===== src/rtl/conv_dnn_frame_buffer.sv =====
// Ping-pong frame buffer between the conv/pool stage and the dense stage.
// Writes pixel-major beats (PE channels each, requantised), replays channel-major (OutLanes pixels each).
module conv_dnn_frame_buffer #(
   parameter int BitSize    = 32,
   parameter int OutBitSize = 16,
   parameter int Shift      = 8,
   parameter int NumK       = 4,
   parameter int PE         = 2,
   parameter int NumIn      = 4,
   parameter int OutLanes   = 2,
   localparam int CH_W      = (NumK > 1) ? $clog2(NumK) : 1
) (
   input  logic                                 clk,
   input  logic                                 res_n,
   input  logic                                 in_valid,
   output logic                                 in_ready,
   input  logic [PE-1:0][BitSize-1:0]           in_data,
   input  logic                                 in_last,
   output logic                                 out_valid,
   input  logic                                 out_ready,
   output logic [OutLanes-1:0][OutBitSize-1:0]  out_data,
   output logic [CH_W-1:0]                      out_ch,
   output logic                                 out_last_ch,
   output logic                                 out_last_frame,
   output logic                                 err
);

   // Read FSM
   // state       | meaning
   // ST_IDLE     | no full bank to drain, output register empty
   // ST_PREFETCH | loading beat 0 of rd_bank into the output register
   // ST_STREAM   | output register holds a valid beat; on the final handshake either
   //             | chains straight into beat 0 of the other (full) bank or goes idle

   localparam int KB_N   = NumK / PE;
   localparam int KB_W   = (KB_N > 1) ? $clog2(KB_N) : 1;
   localparam int P_W    = (NumIn > 1) ? $clog2(NumIn) : 1;
   localparam int OB_N   = NumIn / OutLanes;
   localparam int OB_W   = (OB_N > 1) ? $clog2(OB_N) : 1;
   localparam int WORDS  = NumK * NumIn;
   localparam int ADDR_W = (WORDS > 1) ? $clog2(WORDS) : 1;

   localparam logic signed [BitSize-1:0] Q_MAX =
      {{(BitSize-OutBitSize+1){1'b0}}, {(OutBitSize-1){1'b1}}};
   localparam logic signed [BitSize-1:0] Q_MIN =
      {{(BitSize-OutBitSize+1){1'b1}}, {(OutBitSize-1){1'b0}}};

   typedef enum logic [1:0] {
      ST_IDLE,
      ST_PREFETCH,
      ST_STREAM
   } rd_state_t;

   logic [OutBitSize-1:0] mem [2][WORDS];
   logic [1:0]            full;
   logic                  wr_bank;
   logic                  rd_bank;
   logic [KB_W-1:0]       wr_kb;
   logic [P_W-1:0]        wr_p;
   logic                  wr_fire;
   logic                  wr_final;
   logic [ADDR_W-1:0]     wr_base;

   rd_state_t             rd_state;
   rd_state_t             rd_state_nxt;
   logic [OB_W-1:0]       rd_ob;
   logic                  out_hs;
   logic                  frame_done;
   logic                  ld_en;
   logic                  ld_bank;
   logic [CH_W-1:0]       ld_ch;
   logic [OB_W-1:0]       ld_ob;
   logic [ADDR_W-1:0]     ld_base;

   // Floor shift then clamp to the signed output range.
   function automatic logic [OutBitSize-1:0] quant(input logic [BitSize-1:0] v);
      logic signed [BitSize-1:0] q;
      q = $signed(v) >>> Shift;
      if (q > Q_MAX) begin
         q = Q_MAX;
      end else if (q < Q_MIN) begin
         q = Q_MIN;
      end
      return q[OutBitSize-1:0];
   endfunction

   assign in_ready   = !full[wr_bank];
   assign wr_fire    = in_valid && in_ready;
   assign wr_final   = (wr_kb == KB_W'(KB_N-1)) && (wr_p == P_W'(NumIn-1));
   assign wr_base    = ADDR_W'(wr_kb) * ADDR_W'(PE*NumIn) + ADDR_W'(wr_p);
   assign out_hs     = out_valid && out_ready;
   assign frame_done = (rd_state == ST_STREAM) && out_hs && out_last_frame;

   always_ff @(posedge clk or negedge res_n) begin
      if (!res_n) begin
         wr_kb   <= '0;
         wr_p    <= '0;
         wr_bank <= 1'b0;
         err     <= 1'b0;
      end else if (wr_fire) begin
         if (in_last != wr_final) begin
            err <= 1'b1;
         end
         if (wr_kb == KB_W'(KB_N-1)) begin
            wr_kb <= '0;
            wr_p  <= wr_final ? '0 : wr_p + P_W'(1);
         end else begin
            wr_kb <= wr_kb + KB_W'(1);
         end
         if (wr_final) begin
            wr_bank <= ~wr_bank;
         end
      end
   end

   // Lane l of a write beat is channel wr_kb*PE+l, stored at [k][p].
   always_ff @(posedge clk) begin
      if (wr_fire) begin
         for (int l = 0; l < PE; l++) begin
            mem[wr_bank][wr_base + ADDR_W'(l*NumIn)] <= quant(in_data[l]);
         end
      end
   end

   // The writer only touches a non-full bank and the reader only drains a full one,
   // so a set and a clear in the same cycle always hit different banks.
   always_ff @(posedge clk or negedge res_n) begin
      if (!res_n) begin
         full <= '0;
      end else begin
         if (wr_fire && wr_final) begin
            full[wr_bank] <= 1'b1;
         end
         if (frame_done) begin
            full[rd_bank] <= 1'b0;
         end
      end
   end

   always_ff @(posedge clk or negedge res_n) begin
      if (!res_n) begin
         rd_state <= ST_IDLE;
      end else begin
         rd_state <= rd_state_nxt;
      end
   end

   always_comb begin
      rd_state_nxt = rd_state;
      ld_en        = 1'b0;
      ld_bank      = rd_bank;
      ld_ch        = '0;
      ld_ob        = '0;
      case (rd_state)
         ST_IDLE: begin
            if (full[rd_bank]) begin
               rd_state_nxt = ST_PREFETCH;
            end
         end
         ST_PREFETCH: begin
            ld_en        = 1'b1;
            rd_state_nxt = ST_STREAM;
         end
         ST_STREAM: begin
            if (out_hs) begin
               if (!out_last_frame) begin
                  ld_en = 1'b1;
                  if (out_last_ch) begin
                     ld_ch = out_ch + CH_W'(1);
                  end else begin
                     ld_ch = out_ch;
                     ld_ob = rd_ob + OB_W'(1);
                  end
               end else if (full[~rd_bank]) begin
                  ld_en   = 1'b1;
                  ld_bank = ~rd_bank;
               end else begin
                  rd_state_nxt = ST_IDLE;
               end
            end
         end
         default: rd_state_nxt = ST_IDLE;
      endcase
   end

   assign ld_base = ADDR_W'(ld_ch) * ADDR_W'(NumIn) + ADDR_W'(ld_ob) * ADDR_W'(OutLanes);

   always_ff @(posedge clk or negedge res_n) begin
      if (!res_n) begin
         out_valid      <= 1'b0;
         out_data       <= '0;
         out_ch         <= '0;
         rd_ob          <= '0;
         out_last_ch    <= 1'b0;
         out_last_frame <= 1'b0;
         rd_bank        <= 1'b0;
      end else begin
         if (ld_en) begin
            out_valid <= 1'b1;
            for (int j = 0; j < OutLanes; j++) begin
               out_data[j] <= mem[ld_bank][ld_base + ADDR_W'(j)];
            end
            out_ch         <= ld_ch;
            rd_ob          <= ld_ob;
            out_last_ch    <= (ld_ob == OB_W'(OB_N-1));
            out_last_frame <= (ld_ob == OB_W'(OB_N-1)) && (ld_ch == CH_W'(NumK-1));
         end else if (frame_done) begin
            out_valid      <= 1'b0;
            out_data       <= '0;
            out_ch         <= '0;
            rd_ob          <= '0;
            out_last_ch    <= 1'b0;
            out_last_frame <= 1'b0;
         end
         if (frame_done) begin
            rd_bank <= ~rd_bank;
         end
      end
   end

endmodule


===== config.mk =====
export PLATFORM = ihp-sg13g2
export DESIGN_NAME = conv_dnn_frame_buffer
export DESIGN_NICKNAME = d
export VERILOG_FILES = /design/src/rtl/conv_dnn_frame_buffer.sv
export SDC_FILE = /design/constraint.sdc
export NUM_CORES = 1
export LEC_CHECK = 0
export ABC_AREA = 1
export CORE_MARGIN = 20
export CORE_UTILIZATION = 51
export DETAILED_ROUTE_END_ITERATION = 8
export DONT_BUFFER_PORTS = 1
export PLACE_DENSITY_LB_ADDON = 0.25
export SKIP_LAST_GASP = 1
export SLEW_MARGIN = 10
export SYNTH_ARGS = -nofsm -noshare
export SYNTH_HDL_FRONTEND = slang
export SYNTH_SLANG_ARGS = --single-unit

===== constraint.sdc =====
create_clock -name clk -period 3.5 [get_ports clk]
set_clock_uncertainty 0.1 [all_clocks]
set_input_delay 0.7 -clock clk [delete_from_list [all_inputs] [get_ports clk]]
set_output_delay 0.7 -clock clk [all_outputs]
set_load 0.03 [all_outputs]

# Word-level counts from Yosys, hierarchy flattened
# Memory sizes are Yosys's and may differ from the RTL's.
# Index checks and enable logic that the tools add are counted.
# totals
regBits	47
latchBits	0
ramBits	512
rom_bits	0
out_inout_bits	39
elab_cells	647
mem_count	1
# op_classes
n_addsub	8
multipliers	0
div	0
order_cmp	15
n_eq_ne	9
n_shift	0
muxes	318
bitwise	265
reduce_logical	18
# memory_table
name	words	width	read_ports	rd_clocked_by_memory_dff	wr	line	source
mem	2	256	1	0	1	54	logic [OutBitSize-1:0] mem [2][WORDS];
# op_table
op	count
$mux W256	2
$mux W1	281
$or A1 B1 Y1	256
$mux W16	12
$bmux W16 S4	2
$demux W16 S4	2
$mux W32	2
$gt A24 B16 Y1 const B	2
$lt A24 B16 Y1 const B	2
$mux W2	13
$ge A5 B5 Y1 const B	4
$not A4 Y5	4
$logic_and A1 B1 Y1	11
$lt A5 B1 Y1 const B	2
$add A4 B2 Y4	2
$ne A2 B2 Y1 const B	4
$eq A2 B2 Y1 const B	3
$lt A1 B2 Y1 const B	3
$pmux W2 S3	1
$reduce_and A2 Y1	3
$add A2 B1 Y2 const B	2
$add A4 B1 Y4 const B	1
$add A4 B3 Y4 const B	1
$reduce_and A4 Y1	1
13 further kinds	17

# Longest topological paths before layout
# logic_depth
depth_word	12
ltp_mapped	16
depth_no_buf	13

# Worst setup path before layout
# OpenSTA, ideal clock, no wires.
# synth_path
path_type	input port to flip-flop
from	input port out_ready
to	register out_data[24] (netlist bit)
setup_time_ns	0.120
arrival_ns	1.620
required_time_ns	3.280
setup_slack_ns	1.660
cell_stages	12
path_buffers	3
path_cell_list	nand2_2 nor3_2 buf_8 buf_16 buf_8 nand3_1 nand2_1 nand2_1 nand3_1 nand3_1 nand3_1 nand2_1
# synth_between
elab_chain_cells	10
elab_cells_between_ends	20
# synth_rtl
item	line	source
start, declared	20	input logic out_ready,
$logic_and A1 B1 Y1 *	91	assign out_hs = out_valid && out_ready;
$mux W1 or $mux W2 (tied branches)	165	if (out_hs) begin
$mux W1 or $mux W2 (tied branches)	154	case (rd_state)
$add A4 B2 Y4	186	assign ld_base = ADDR_W'(ld_ch) * ADDR_W'(NumIn) + ADDR_W'(ld_ob) * ADDR_W'(OutLanes);
$add A4 B1 Y4	201	out_data[j] <= mem[ld_bank][ld_base + ADDR_W'(j)];
$not A4 Y5 (implied by the code)	201	
$bmux W16 S4	201	
$mux W16 (implied by the code) (2 in series)	201	
$mux W32	198	if (ld_en) begin
end signal, assigned by index	201	
end, declared	21	output logic [OutLanes-1:0][OutBitSize-1:0] out_data,
# Mark *: on every way between the ends. The rest lies on a longest branch, timed or not. The select of a mux whose other input is x is not followed.
# A chain may end at the register's enable or synchronous reset.

# Worst setup path in the final report
# layout_path
from	input port out_ready
to	register out_data[20] (netlist bit)
# The elaborated chain is that of the path after synthesis.

==> impl_metrics.tcl <==
set metrics [dict create \
    cp_slowest_cell "nor3_2" \
    drt_iter0_drc 1103 \
    pwr_density_cell_nw_per_um2 240 \
    antennaDiodeCount 0 \
    netlist_instances 3626 \
    cts_tree "built" \
    grt_pass1_vias 24100 \
    ys_seq_elements 559 \
    globalplace.congestion 0.479 \
    rsz0062_at_grt "no" \
    startpoint_type "input pin" \
    ctsHoldBuffers 0 \
    critPathKind "input pin to flip-flop" \
    synthFlopType "dfrbpq_1" \
    slew_violations 0 \
    fp-row-count 85 \
    r2r_cells 15 \
    syn_avg_cell_area_um2 15.0 \
    htreeDepth 4 \
    ys.warnings.count 1 \
    vias_per_cell 5.59 \
    postCtsSetupRepairBufs 0 \
    grt_usage 0.108 \
    fill_cells 5796 \
    setup_ws_ns 0.837 \
    clockBufferDepth 3 \
    grt_max_degree 48 \
    die_area_um2 135000 \
    finalSetupViolCount 0 \
    period_needed_ns 2.66 \
    slew-limit-headroom 0.694 \
    clk_pin_slew_ns 0.02 \
    fin_util 0.575 \
    die_w_um 367 \
    irDropWorstVdd_v 0.00721 \
    wl_per_cell_um 25.5 \
    clock_latency_ns 0.37 \
    area_growth_syn_to_layout_pct 10.6 \
    regArea_um2 27400 \
    min_path_type "flip-flop to flip-flop" \
    dpl_worst_slack_ns 0.488 \
    routed_wl_mm 111 \
    postCtsResizedCells 0 \
    fin_nets 4404 \
    drv_fanout 1 \
    clock-sinks 559 \
    worstSetupEndpointType "flip-flop" \
    synth_top_area_share 0.502 \
    total_leakage_power_nw 3060 \
    synth_area_leaders "dfrbpq_1 50%, nand2_1 14%, nand3_1 6.5%" \
    io_buffers 0 \
    io_pins 108 \
    drc 0 \
    dp_hpwl_mm 84.3 \
    cap_violations 0 \
    ctsRootBufferMaster "buf_16" \
    cp_common_cell "buf_1" \
    synth_cell_types 33 \
    drt-pass1-iter-count 5 \
    multi_input_area_um2 20000 \
    synth_top_area_cell "dfrbpq_1" \
    status "finished with violations" \
    hold_violations 0 \
    core_area_um2 105000 \
    antenna_found_initial 2 \
    worstMarginPinSlew_ns 0.768 \
    ant_nets 0 \
    finalCritPeriodShare 0.761 \
    violations "fanout limit" \
    syn-cell-area_um2 54500 \
    fmax_ghz 0.376 \
    slowest_delay_ns 0.36 \
    yosysSeqAreaShare 0.502 \
    n_tap_cell 0 \
    synth_common_cells "1060 x nand2_1, 559 x dfrbpq_1, 393 x nand3_1" \
    synth_most_common_cell "nand2_1" \
    setup_tns_ns 0 \
    final_layout_size_suffix_gt1_frac 0.0401 \
    grt_pass1_wl_mm 169 \
    die_h_um 367 \
    start_util 0.520 \
    hold_depth 1 \
    vias 24300 \
    worst_ep_required_time_ns 3.65 \
    path_cells "nand2_2 > nor3_2 > buf_1 > buf_2 > buf_1 > buf_1 > buf_1 > buf_1 > nand3_1 > nand2_1 > nand2_1 > nand3_1 > nand3_1 > nand3_1 > nand2_1" \
    numCtsBuffers 87 \
    crit_fanout 8 \
    globalRouteOverflowTotal 0 \
    critPathArrivalTime_ns 2.81 \
]
[power by group]
| group | switching [W] | internal [W] |
|---|---|---|
| Clock | 0.00200 | 0.00402 |
| Combinational | 0.000167 | 0.0000201 |
| Sequential | 0 | 0.00824 |
| Total | 0.00217 | 0.0123 |
[worst max-delay path, delay by kind of cell]
kind	cells	cell delay, ns
buf+inv	6	1.13
simple gates	9	0.98
[state kept, by name, indices dropped and copies added (netlist names)]
name / count
rd_state: 2
out_last_ch: 1
mem: 512
wr_bank: 1
out_data: 32
err: 1
rd_bank: 1
wr_kb: 1
out_last_frame: 1
out_valid: 1
wr_p: 2
out_ch: 2
full: 2
[metrics by stage]
stage	std cells	area, um^2	total power, W	hold WS (ns)
3_5_place_dp	4246	55900	0.00848	0.191
3_3_place_gp	4246	55900	0.00848	0.182
6_report	4344	60300	0.0144	0.193
5_1_grt	4344	60300	0.0148	0.182
2_1_floorplan	4137	58300	0.00844	0.167
4_1_cts	4344	60300	0.0145	0.196
[placed cells by master, fill, tap and decap left out, types with 16 or more instances in the layout]
cell	Yosys	final
a21oi_1	277	277
buf_1	42	401
buf_16	6	97
buf_2	56	28
dfrbpq_1	559	559
inv_1	287	288
mux2_1	16	16
nand2_1	1060	1060
nand2_2	18	18
nand3_1	393	393
nor2_1	367	367
nor2_2	16	16
o21ai_1	263	263
tiehi	1	512
[cells by family after synthesis]
family                 synth area share
other                          0.000133
buffers and inverters             0.132
AND/OR/NAND/NOR                   0.268
flip-flops                        0.502
XOR/XNOR                        0.00133
AO/OA/AOI/OAI                    0.0914
multiplexers                    0.00532
[area by class of cell]
cell class                      instances  area share
Clock buffer                           97      0.0730
Clock inverter                          1   0.0000902
Inverter                              294      0.0270
Multi-Input combinational cell       2449       0.331
Sequential cell                       559       0.454
Tie cell                              512      0.0616
Timing Repair Buffer                  432      0.0533
[metal layers]
metal	part of all wire	wire length [um]	GRT usage
Metal5	0	0	0
Metal4	0.031	3450	0.00135
Metal3	0.46	50700	0.180
Metal2	0.51	56800	0.259
[path summary, 6_finish.rpt]
kind / from / endpoint / slack [ns]
max: out_ready / out_data[20]$_DFFE_PN0P_ / 0.84
min: rd_state[1]$_DFFE_PN0P_ / rd_state[0]$_DFFE_PN0P_ / 0.19
max reg2reg: out_valid$_DFFE_PN0P_ / out_data[20]$_DFFE_PN0P_ / 0.84
min reg2reg: rd_state[1]$_DFFE_PN0P_ / rd_state[0]$_DFFE_PN0P_ / 0.19
max in group asynchronous: res_n / out_data[15]$_DFFE_PN0P_ / 2.86
min in group asynchronous: res_n / out_data[23]$_DFFE_PN0P_ / 0.38
No activity file was read; power rests on OpenSTA's default activity.
